==> src/rtl/aes_mask_rng.sv <==
// Mask source for the protected AES32 unit. It runs a 64-bit Galois LFSR with warm-up, draw budget and reseed.
// Define AES_RNG_HEALTH_EN to add stuck-state/repeat-word health checks and a HALT state.
module aes_mask_rng #(
  parameter int unsigned RAND_WIDTH      = 26,
  parameter int unsigned WARMUP_CYCLES   = 16,
  parameter int unsigned RESEED_INTERVAL = 1024,
  parameter logic [63:0] DEFAULT_SEED    = 64'hACE1_2468_9BDF_1357
) (
  input  logic                  clk_i,
  input  logic                  rst_i,
  input  logic [63:0]           seed_i,
  input  logic                  seed_valid_i,
  output logic                  seed_ready_o,
  output logic [RAND_WIDTH-1:0] rand_o,
  output logic                  rand_valid_o,
  input  logic                  rand_ready_i,
  output logic                  reseed_req_o,
  output logic                  health_err_o
);

  localparam int unsigned WarmW = $clog2(WARMUP_CYCLES + 1);
  localparam int unsigned CntW  = $clog2(RESEED_INTERVAL + 1);
  // Feedback mask for x^64+x^63+x^61+x^60+1, right-shifting form.
  localparam logic [63:0] Taps  = 64'hD800_0000_0000_0000;

`ifdef AES_RNG_HEALTH_EN
  typedef enum logic [1:0] {StWarmup, StRun, StHalt} fsm_e;
`else
  typedef enum logic [0:0] {StWarmup, StRun} fsm_e;
`endif

  function automatic logic [63:0] lfsr_adv(input logic [63:0] s);
    logic [63:0] t;
    t = s;
    for (int unsigned i = 0; i < RAND_WIDTH; i++) begin
      t = t[0] ? ((t >> 1) ^ Taps) : (t >> 1);
    end
    return t;
  endfunction

  fsm_e                  fsm_q, fsm_d;
  logic [63:0]           state_q, state_d;
  logic [WarmW-1:0]      warm_q, warm_d;
  logic [CntW-1:0]       draws_q, draws_d;
  logic [RAND_WIDTH-1:0] rand_q, rand_d;
  logic                  valid_q, valid_d;
  logic                  req_q, req_d;
  logic [63:0]           state_next;
  logic [RAND_WIDTH-1:0] word_next;
  logic                  do_update, do_load, health_fail;
`ifdef AES_RNG_HEALTH_EN
  logic                  err_q, err_d;
`endif

  always_comb begin
    fsm_d       = fsm_q;
    state_d     = state_q;
    warm_d      = warm_q;
    draws_d     = draws_q;
    rand_d      = rand_q;
    valid_d     = valid_q;
    do_update   = 1'b0;
    do_load     = 1'b0;
    health_fail = 1'b0;
    state_next  = lfsr_adv(state_q);
    word_next   = state_next[RAND_WIDTH-1:0];
`ifdef AES_RNG_HEALTH_EN
    err_d       = err_q;
`endif

    if (valid_q && rand_ready_i && (draws_q != CntW'(RESEED_INTERVAL))) begin
      draws_d = draws_q + CntW'(1);
    end

    unique case (fsm_q)
      StWarmup: begin
        do_update = 1'b1;
        if (warm_q == WarmW'(WARMUP_CYCLES - 1)) begin
          do_load = 1'b1;
        end else begin
          warm_d = warm_q + WarmW'(1);
        end
      end
      StRun: begin
        if (!valid_q || rand_ready_i) begin
          do_update = 1'b1;
          do_load   = 1'b1;
        end
      end
`ifdef AES_RNG_HEALTH_EN
      StHalt: ;
`endif
      default: ;
    endcase

`ifdef AES_RNG_HEALTH_EN
    health_fail = do_update && ((state_next == 64'h0) || (word_next == rand_q));
    if (health_fail) begin
      fsm_d   = StHalt;
      valid_d = 1'b0;
      err_d   = 1'b1;
    end
`endif

    if (do_update && !health_fail) begin
      state_d = state_next;
      if (do_load) begin
        rand_d  = word_next;
        valid_d = 1'b1;
        fsm_d   = StRun;
      end
    end

    req_d = (draws_d == CntW'(RESEED_INTERVAL));

    // Seed wins over generation; a transfer in the same cycle still reaches the consumer.
    if (seed_valid_i) begin
      state_d = (seed_i == 64'h0) ? DEFAULT_SEED : seed_i;
      fsm_d   = StWarmup;
      warm_d  = '0;
      valid_d = 1'b0;
      draws_d = '0;
      req_d   = 1'b0;
`ifdef AES_RNG_HEALTH_EN
      err_d   = 1'b0;
`endif
    end
  end

  always_ff @(posedge clk_i) begin
    if (rst_i) begin
      fsm_q   <= StWarmup;
      state_q <= DEFAULT_SEED;
      warm_q  <= '0;
      draws_q <= '0;
      rand_q  <= '0;
      valid_q <= 1'b0;
      req_q   <= 1'b0;
`ifdef AES_RNG_HEALTH_EN
      err_q   <= 1'b0;
`endif
    end else begin
      fsm_q   <= fsm_d;
      state_q <= state_d;
      warm_q  <= warm_d;
      draws_q <= draws_d;
      rand_q  <= rand_d;
      valid_q <= valid_d;
      req_q   <= req_d;
`ifdef AES_RNG_HEALTH_EN
      err_q   <= err_d;
`endif
    end
  end

  assign seed_ready_o = 1'b1;
  assign rand_o       = rand_q;
  assign rand_valid_o = valid_q;
  assign reseed_req_o = req_q;
`ifdef AES_RNG_HEALTH_EN
  assign health_err_o = err_q;
`else
  assign health_err_o = 1'b0;
`endif

endmodule

==> config.mk <==
export PLATFORM = ihp-sg13g2
export DESIGN_NAME = aes_mask_rng
export DESIGN_NICKNAME = d
export VERILOG_FILES = /design/src/rtl/aes_mask_rng.sv
export SDC_FILE = /design/constraint.sdc
export NUM_CORES = 1
export LEC_CHECK = 0
export ABC_CLOCK_PERIOD_IN_PS = 2120
export BUFFER_PORTS_ARGS = -buffer_cell sg13g2_buf_2
export CAP_MARGIN = 10
export CORE_UTILIZATION = 54
export CTS_CLUSTER_DIAMETER = 50
export CTS_CLUSTER_SIZE = 4
export DETAILED_ROUTE_END_ITERATION = 7
export GPL_TIMING_DRIVEN = 0
export PLACE_DENSITY_LB_ADDON = 0.1
export SKIP_CTS_REPAIR_TIMING = 1
export SLEW_MARGIN = 20
export SYNTH_ARGS = -nofsm -noshare
export SYNTH_HDL_FRONTEND = slang
export SYNTH_SLANG_ARGS = --single-unit
==> constraint.sdc <==
create_clock -name clk_i -period 2.12 [get_ports clk_i]
set_input_delay 0.106 -clock clk_i [delete_from_list [all_inputs] [get_ports clk_i]]
set_output_delay 0.106 -clock clk_i [all_outputs]
set_load 0.02 [all_outputs]
# Word-level counts from Yosys, hierarchy flattened
# Cells that the tools add are included.
word_totals:
  reg_bits: 108
  input_bits: 68
  wordCells: 82
op_classes:
  n_addsub: 2
  n_eq_ne: 3
  muxes: 34
  n_bitwise: 28
  n_reduce_logical: 9
ops:
  columns: ["operator", "n"]
  rows:
  - ["64-bit two-way mux", 29]
  - ["3-bit inverter with 4-bit output", 26]
  - ["64-bit logical NOT", 1]
  - ["11-bit by 1-bit adder with 11-bit output, second input constant", 1]
  - ["11-bit equality test, second input constant", 1]
  - ["11-bit two-way mux", 1]
  - ["11-bit != test, second input constant", 1]
  - ["5-bit by 1-bit adder with 5-bit output, second input constant", 1]
  - ["5-bit by 4-bit equality test with 1-bit output, second input constant", 1]
  - ["1-bit case mux with 2 select lines", 2]
  - ["2-bit AND reduction", 2]
  - ["1-bit logical AND", 2]
  - ["1-bit two-way mux", 2]
  - ["1-bit inverter", 2]
  - ["2-bit nonzero test", 1]
  - ["2-bit OR reduction", 1]
  - ["1-bit logical NOT", 1]
  - ["1-bit logical OR", 1]

# Longest topological paths before layout
# Gate-level depths: netlist of run 1.
logic_depth:
  word_depth: 54
  mapped_depth: 8
  depth_no_buf: 4

# Least setup slack after synthesis of run 1
# OpenSTA, ideal clock, no wires.
synth_path:
  path_type: "register to register"
  startpoint: "reg valid_q (netlist: rand_valid_o)"
  endpoint: "reg req_q (netlist: reseed_req_o)"
  setup_time_ns: 0.127
  arrival_ns: 0.935
  setup_slack_ns: 1.058
  path_stages_with_launch: 7
  path_buffers: 2
  synth_period_minus_slack_ns: 1.062
  cell_sequence: "dfrbpq_1 -> buf_8 -> and4_1 -> buf_2 -> and4_1 -> nand4_1 -> a21oi_1"
synth_between:
  elab_chain_len: 4
synth_rtl:
  columns: ["element", "line", "text"]
  rows:
  - ["start: declaration", "46", "logic valid_q, valid_d;"]
  - ["start signal: assignment", "148", "valid_q <= valid_d;"]
  - ["1-bit logical AND (2 in a row)", "71", "if (valid_q && rand_ready_i && (draws_q != CntW'(RESEED_INTERVAL))) begin"]
  - ["11-bit two-way mux", "71", null]
  - ["11-bit equality test", "114", "req_d = (draws_d == CntW'(RESEED_INTERVAL));"]
  - ["end signal: assignment", "149", "req_q <= req_d;"]
  - ["end: declaration", "47", "logic req_q, req_d;"]
# No other way between the ends.
# A chain may end at the register's enable or synchronous reset.

# Final worst setup path of run 1
layout_path:
  startpoint: "in seed_i[52]"
  endpoint: "reg state_q[4]"
layout_between:
  elab_chain_len: 3
layout_rtl:
  columns: ["element", "line", "text"]
  rows:
  - ["start: declaration", "11", "input logic [63:0] seed_i,"]
  - ["64-bit logical NOT", "118", "state_d = (seed_i == 64'h0) ? DEFAULT_SEED : seed_i;"]
  - ["64-bit two-way mux", "118", null]
  - ["64-bit two-way mux", "117", "if (seed_valid_i) begin"]
  - ["end signal: assignment", "144", "state_q <= state_d;"]
  - ["end: declaration", "42", "logic [63:0] state_q, state_d;"]
# No other way between the ends.

==> run_results.csv, run 1 <==
group,metric,value,unit
global_route,antenna_found_initial,0,
sta,worst_pin_slew,0.5424,ns
yosys,synth.avg_cell_area,16.95,µm²
yosys,synth_most_common_cell,"dfrbpq_1",
power_and_ir_drop,p_clk_share,33.2,%
setup_path,critPathLaunch,"seed_i[52]",
worst_hold_path,hp-start,"seed_i[50]",
detailed_routing,metal2_length,14160,µm
place,io_buffers,93,
cts,cts_max_path_buffers,2,
detailed_routing,viasPerCell,6.398,
power_and_ir_drop,internal_power,0.004222,W
cts,cts_tree,"done",
global_route,grt_max_degree,17,
detailed_routing,ant_nets,0,
setup_path,arrival,1.73,ns
die,pin_count,98,
sta,setup_violations,0,
worst_hold_path,whs_path_depth,3,
cts,cts_sinks,108,
setup_path,r2r_start,"rand_valid_o",
final_layout,seq_area,0.005291,mm²
setup_path,r2r_cells,8,
yosys,synth.largest_area_cell,"dfrbpq_1",
setup_path,worstPathRequired,2.27,ns
power_and_ir_drop,p_total,0.005201,W
power_and_ir_drop,sequentialPowerShare,56.5,%
yosys,netlist_area,0.01148,mm²
yosys,synthSimpleGateAreaFrac,19.18,%
die,die_y,180.8,µm
sta,fin_tns_setup,0,ns
setup_path,reg2reg_slack,0.57,ns
yosys,synth_comb_area_leader,"simple AND/OR/NAND/NOR gates",
die,start_util,54.94,%
sta,clock.fmax,0.6341,GHz
setup_path,path_cells,"dlygate4sd3_1 -> buf_2 -> nor4_1 -> nand4_1 -> or4_1 -> buf_8 -> buf_16 -> buf_1 -> a22oi_1",
yosys,synth_compound_area_share,15.29,%
setup_path,crit_fanout,8,
die,dieWidth,180.8,µm
run,cap_violations,0,
sta,slew_headroom,78.37,%
yosys,ys_seq_elements,108,
global_route,grt_pass1_wl,44990,µm
detailed_routing,avgRoutedWirePerCell,31.80,µm
setup_path,crit_type,"input port to flop",
detailed_routing,drt_iter0_drc,539,
final_layout,multi_input_area,0.005238,mm²
yosys,synth_top_flop_cell,"dfrbpq_1",
yosys,synthTopCellsByArea,"dfrbpq_1 46%, a21oi_1 7.7%, xnor2_1 5.7%",
yosys,syn_inst,677,
die,taps,0,
cts,cts-buffers-inserted,17,
status,run_status,"complete, but fails checks",
sta,rsz0062_at_grt,"false",
final_layout,nets,1034,
power_and_ir_drop,power_frac_comb,10.3,%
setup_path,start_kind,"input port",
die,die-area,0.03269,mm²
detailed_routing,first_pass_iters,5,
final_layout,syn2layout_area_growth,26.29,%
sta,finClkSkew,0.02094,ns
status,violations,"hold timing, fanout limit",
sta,hold_ws,-0.001153,ns
global_route,grt_overflow_total,0,
power_and_ir_drop,p_sw,0.0009791,W
detailed_routing,route.metal3.wl,13930,µm
sta,report.final.slew_viol_count,0,
detailed_routing,wirelength,30780,µm
cts,clkLatencyLatePin,0.31,ns
cts,cts-htree-levels,4,
yosys,yosysSeqAreaShare,46.10,%
worst_hold_path,min-delay-path-class,"input port to flop",
worst_hold_path,min_to,"state_q[50]",
cts,cts-root-buf,"buf_8",
detailed_routing,post-route-drc-count,0,
place,place_congestion,0.5602,
place,dpl.hpwl,24860,µm
yosys,synth_xor_area_share,8.474,%
final_layout,design_area,0.01450,mm²
global_route,grt_pass1_vias,6203,
sta,hold_viol_final,1,
setup_path,rr_endpoint,"state_q[63]",
sta,period_needed,1.577,ns
global_route,grt_use_total,12.41,%
final_layout,final.fill_count,1001,
power_and_ir_drop,swShare,18.82,%
setup_path,critPathMaxStageDelay,0.36,ns
yosys,yosysWarningCount,1,
yosys,yosysUniqueCellTypes,36,
sta,drv_fanout,1,
detailed_routing,vias,6193,
setup_path,endpoint_kind,"flop",
final_layout,drive_above_1_share,17.56,%
die,rows,38,
sta,period_share,74.39,%
final_layout,insertedDiodeCount,0,
die,coreArea,0.02089,mm²
yosys,yosys.area.top_type_share,46.10,%
yosys,synthMuxAreaShare,2.688,%
setup_path,cpMaxStageDelayCell,"dlygate4sd3_1",
detailed_routing,metal4WireLength,2617,µm
place,postPlaceCellArea,0.01351,mm²
power_and_ir_drop,power_density,358.8,mW/mm²
cts,clk_pin_slew_worst_paths,0.03,ns
yosys,synth_common_cells,"108 x dfrbpq_1, 97 x a21oi_1, 51 x o21ai_1",
power_and_ir_drop,peakVddDrop,7618,µV
power_and_ir_drop,p_leak,494.7,nW
[worst max-delay path, delay by kind of cell]
kind	cells	cell delay, ns
AO/OA/AOI/OAI	1	0.12
AND/OR/NAND/NOR	3	0.69
buffers and inverters	5	0.80
[cells in the final DEF (no fill, tap or decap), types with 8 or more instances in the layout]
cell type,Yosys,routed
nand2_1,45,45
buf_8,7,8
buf_16,3,19
nor2_1,17,17
inv_1,7,11
and2_1,9,9
mux2_1,17,17
nand2b_1,10,10
buf_4,19,19
nor3_1,44,44
buf_1,23,79
xnor2_1,45,45
nand3_1,30,30
dfrbpq_1,108,108
and3_1,10,10
dlygate4sd3_1,0,13
nand3b_1,13,13
nor4_2,11,11
nand4_1,9,9
tiehi,1,109
a21oi_1,97,97
a22oi_1,33,33
o21ai_1,51,51
xor2_1,22,22
buf_2,16,109
[worst max path at each step]
stage | endpoint | slack, ns | cells past startpoint
final | state_q[4] | 0.54 | 9
after global routing | state_q[4] | 0.44 | 9
after CTS | rand_o[12] | 0.60 | 9
after detailed placement | rand_o[11] | 0.60 | 9
after global placement | state_q[35] | 0.82 | 7
after floorplan | reseed_req_o | 1.06 | 6
[power by group through the flow]
stage | sequential (W) | clock [W] | combinational [W]
5_1_grt | 0.00294 | 0.00182 | 0.000572
3_5_place_dp | 0.00296 | 0 | 0.000498
6_report | 0.00294 | 0.00173 | 0.000536
4_1_cts | 0.00293 | 0.00175 | 0.000501
2_1_floorplan | 0.00291 | 0 | 0.000329
3_3_place_gp | 0.00295 | 0 | 0.000477
[kinds of logic (layout without fill, tap and decap cells)]
| logic type | after synthesis | in the layout |
|---|---|---|
| buffers and inverters | 76 | 259 |
| other | 2 | 110 |
| DFF | 108 | 108 |
| muxes | 17 | 17 |
| xor gates and xnor gates | 67 | 67 |
| and+or+nand+nor | 222 | 222 |
| AOI/OAI and AO/OA | 185 | 185 |
[per-stage QoR]
| step | worst slack (ns) | util (%) | hold WS, ns | std cells |
|---|---|---|---|---|
| finish | 0.5429 | 69.39 | -0.001153 | 968 |
| global route | 0.4401 | 69.39 | 0.0002497 | 968 |
| CTS | 0.5967 | 68.37 | -0.02880 | 955 |
| detailed placement | 0.5973 | 64.68 | 0.2919 | 934 |
| global placement | 0.8221 | 62.73 | 0.2758 | 878 |
| floorplan | 1.058 | - | 0.2088 | 785 |
[final cells by class]
type | instances | area share [%]
Buffer | 68 | 6.133
Clock buffer | 17 | 5.170
Clock inverter | 4 | 0.1502
Inverter | 8 | 0.3129
Multi-Input combinational cell | 491 | 36.14
Sequential cell | 108 | 36.50
Tie cell | 110 | 5.508
Timing Repair Buffer | 162 | 10.09
[state kept, by name, indices dropped and copies added (netlist names)]
name	count
rand_valid_o	1
draws_q	11
reseed_req_o	1
state_q	64
rand_o	26
warm_q	5
[routing by layer]
metal | track usage (%) | vias up | share of wire [%]
Metal1 | - | 2957 | -
Metal2 | 29.82 | 2883 | 46
Metal3 | 19.83 | 337 | 45
Metal4 | 1.217 | 16 | 8.5
Metal5 | 0 | - | 0.22
No activity file was read; power rests on OpenSTA's default activity.
==> run 2, diff against run 1 <==
- ABC_CLOCK_PERIOD_IN_PS: 2120 -> 1650
- clock period: 2.12 -> 1.65 ns (I/O delays scaled with it)
==> run 2 against run 1 <==
Flip-flop and latch count did not move. Cell count rose by 1.2%. Count of clock-buffer cells in the layout did not move. Clock skew fell by 0.0028 ns. The flow still finishes with violations (hold timing, fanout limit). Routed wire length increased by 0.88%. Global-route usage unchanged. Worst hold slack worse by 0.0047 ns. Largest power group unchanged. Combinational power rose by 32%. Critical path type unchanged. Highest routed layer unchanged. Critical path depth unchanged. Register-to-register slack lost 0.38 ns. Clock power rose by 29%. Total power rose by 29%.
==> run_results.csv, run 2 (synthesis gave the netlist of run 1 again) <==
group,metric,value,unit
power_and_ir_drop,swShare,18.88,%
final_layout,nets,1046,
power_and_ir_drop,p_leak,487.8,nW
worst_hold_path,min-delay-path-class,"input port to flop",
global_route,grt_pass1_vias,6203,
global_route,antenna_found_initial,0,
final_layout,drive_above_1_share,17.55,%
place,postPlaceCellArea,0.01351,mm²
place,dpl.hpwl,24860,µm
detailed_routing,viasPerCell,6.363,
sta,setup_violations,0,
sta,hold_ws,-0.005878,ns
global_route,grt_pass1_wl,44990,µm
detailed_routing,avgRoutedWirePerCell,31.69,µm
final_layout,final_cell_mix,"111 x buf_2, 109 x tiehi, 108 x dfrbpq_1",
run,cap_violations,0,
final_layout,syn2layout_area_growth,28.03,%
sta,worst_pin_slew,0.5325,ns
sta,slew_headroom,78.76,%
status,run_status,"complete, but fails checks",
final_layout,insertedDiodeCount,0,
power_and_ir_drop,power_density,456.3,mW/mm²
cts,cts-root-buf,"buf_8",
status,violations,"hold timing, fanout limit",
setup_path,crit_fanout,8,
sta,setup_slack,0.009495,ns
cts,clk_pin_slew_worst_paths,0.03,ns
final_layout,regMostFlops,"state_q",
cts,cts_sinks,108,
setup_path,critPathMaxStageDelay,0.36,ns
die,pin_count,98,
cts,cts_tree,"done",
setup_path,path_cells,"dlygate4sd3_1 -> buf_2 -> nor4_1 -> nand4_1 -> or4_1 -> buf_8 -> buf_16 -> buf_1 -> a22oi_1",
place,dp.cells,934,
place,post-place-ws,0.1273,ns
cts,cts-htree-levels,4,
sta,drv_fanout,1,
setup_path,endpoint_kind,"flop",
setup_path,worstPathRequired,1.80,ns
setup_path,cpMaxStageDelayCell,"dlygate4sd3_1",
setup_path,crit_type,"input port to flop",
cts,clkLatencyLatePin,0.31,ns
global_route,grt_max_degree,17,
place,io_buffers,93,
final_layout,largest_reg_flops,64,
setup_path,arrival,1.79,ns
detailed_routing,ant_nets,0,
sta,fin_tns_setup,0,ns
setup_path,crit_family,"buffers and inverters",
die,die-area,0.03269,mm²
place,place_congestion,0.5602,
setup_path,crit_buf_inv,5,
setup_path,start_kind,"input port",
die,rows,38,
power_and_ir_drop,power_frac_comb,10.5,%
power_and_ir_drop,sequentialPowerShare,56.3,%
global_route,grt_use_total,12.41,%
power_and_ir_drop,internal_power,0.005439,W
die,taps,0,
sta,period_share,99.42,%
detailed_routing,first_pass_iters,4,
detailed_routing,post-route-drc-count,0,
final_layout,final_common_cell,"buf_2",
sta,finClkSkew,0.01811,ns
die,coreArea,0.02089,mm²
sta,period_needed,1.641,ns
cts,cts-buffers-inserted,17,
power_and_ir_drop,p_clk_share,33.2,%
detailed_routing,wirelength,31050,µm
power_and_ir_drop,p_sw,0.001266,W
final_layout,final_cells,980,
cts,cts_max_path_buffers,2,
detailed_routing,drt_iter0_drc,511,
die,start_util,54.94,%
global_route,grt_overflow_total,0,
detailed_routing,vias,6236,
final_layout,design_area,0.01469,mm²
power_and_ir_drop,peakVddDrop,9809,µV
die,dieWidth,180.8,µm
sta,hold_viol_final,6,
sta,report.final.slew_viol_count,0,
die,die_y,180.8,µm
sta,clock.fmax,0.6096,GHz
## run 2: final cells by class
class,count,area (µm²)
clock buffers,17,749.3
clock inverters,4,21.77
flip-flops and latches,108,5291
plain buffers,68,889.1
inverters,8,45.36
repair buffers,174,1662
fillers,988,6196
tie cells,110,798.3
multi-input cells,491,5238
## run 2: path summary, 6_finish.rpt
path	from	cells after the start	slack, ns	end
worst max-delay path	seed_i[41]	9	0.009	state_q[4]
worst min-delay path	seed_i[21]	3	-0.006	state_q[21]
worst max register to register	rand_valid_o	9	0.19	rand_o[22]
worst min register to register	warm_q[4]	1	0.30	warm_q[3]
## run 2: power by group through the flow
stage	Combinational (W)	Clock (W)	Sequential, W
2_1_floorplan	0.000423	0	0.00374
3_3_place_gp	0.000613	0	0.00380
3_5_place_dp	0.000640	0	0.00380
4_1_cts	0.000644	0.00225	0.00377
5_1_grt	0.000755	0.00234	0.00378
6_report	0.000707	0.00223	0.00377
## run 2: metal layers
metal / global-route usage (%) / vias up / routed length, µm
Metal5: 0 / - / 52
Metal4: 1.217 / 14 / 2897
Metal3: 19.83 / 353 / 13960
Metal2: 29.82 / 2887 / 14150
Metal1: - / 2982 / -
## run 2: worst min-delay path: stages
cell and delay [ns]:
buf_2 0.07, nand2_1 0.04, a21oi_1 0.05
## run 2: stage by stage
stage               total power (W)  utilization, %
finish                     0.006705           70.34
global route               0.006879           70.34
CTS                        0.006667           68.37
detailed placement         0.004441           64.68
global placement           0.004409           62.73
floorplan                  0.004164               -
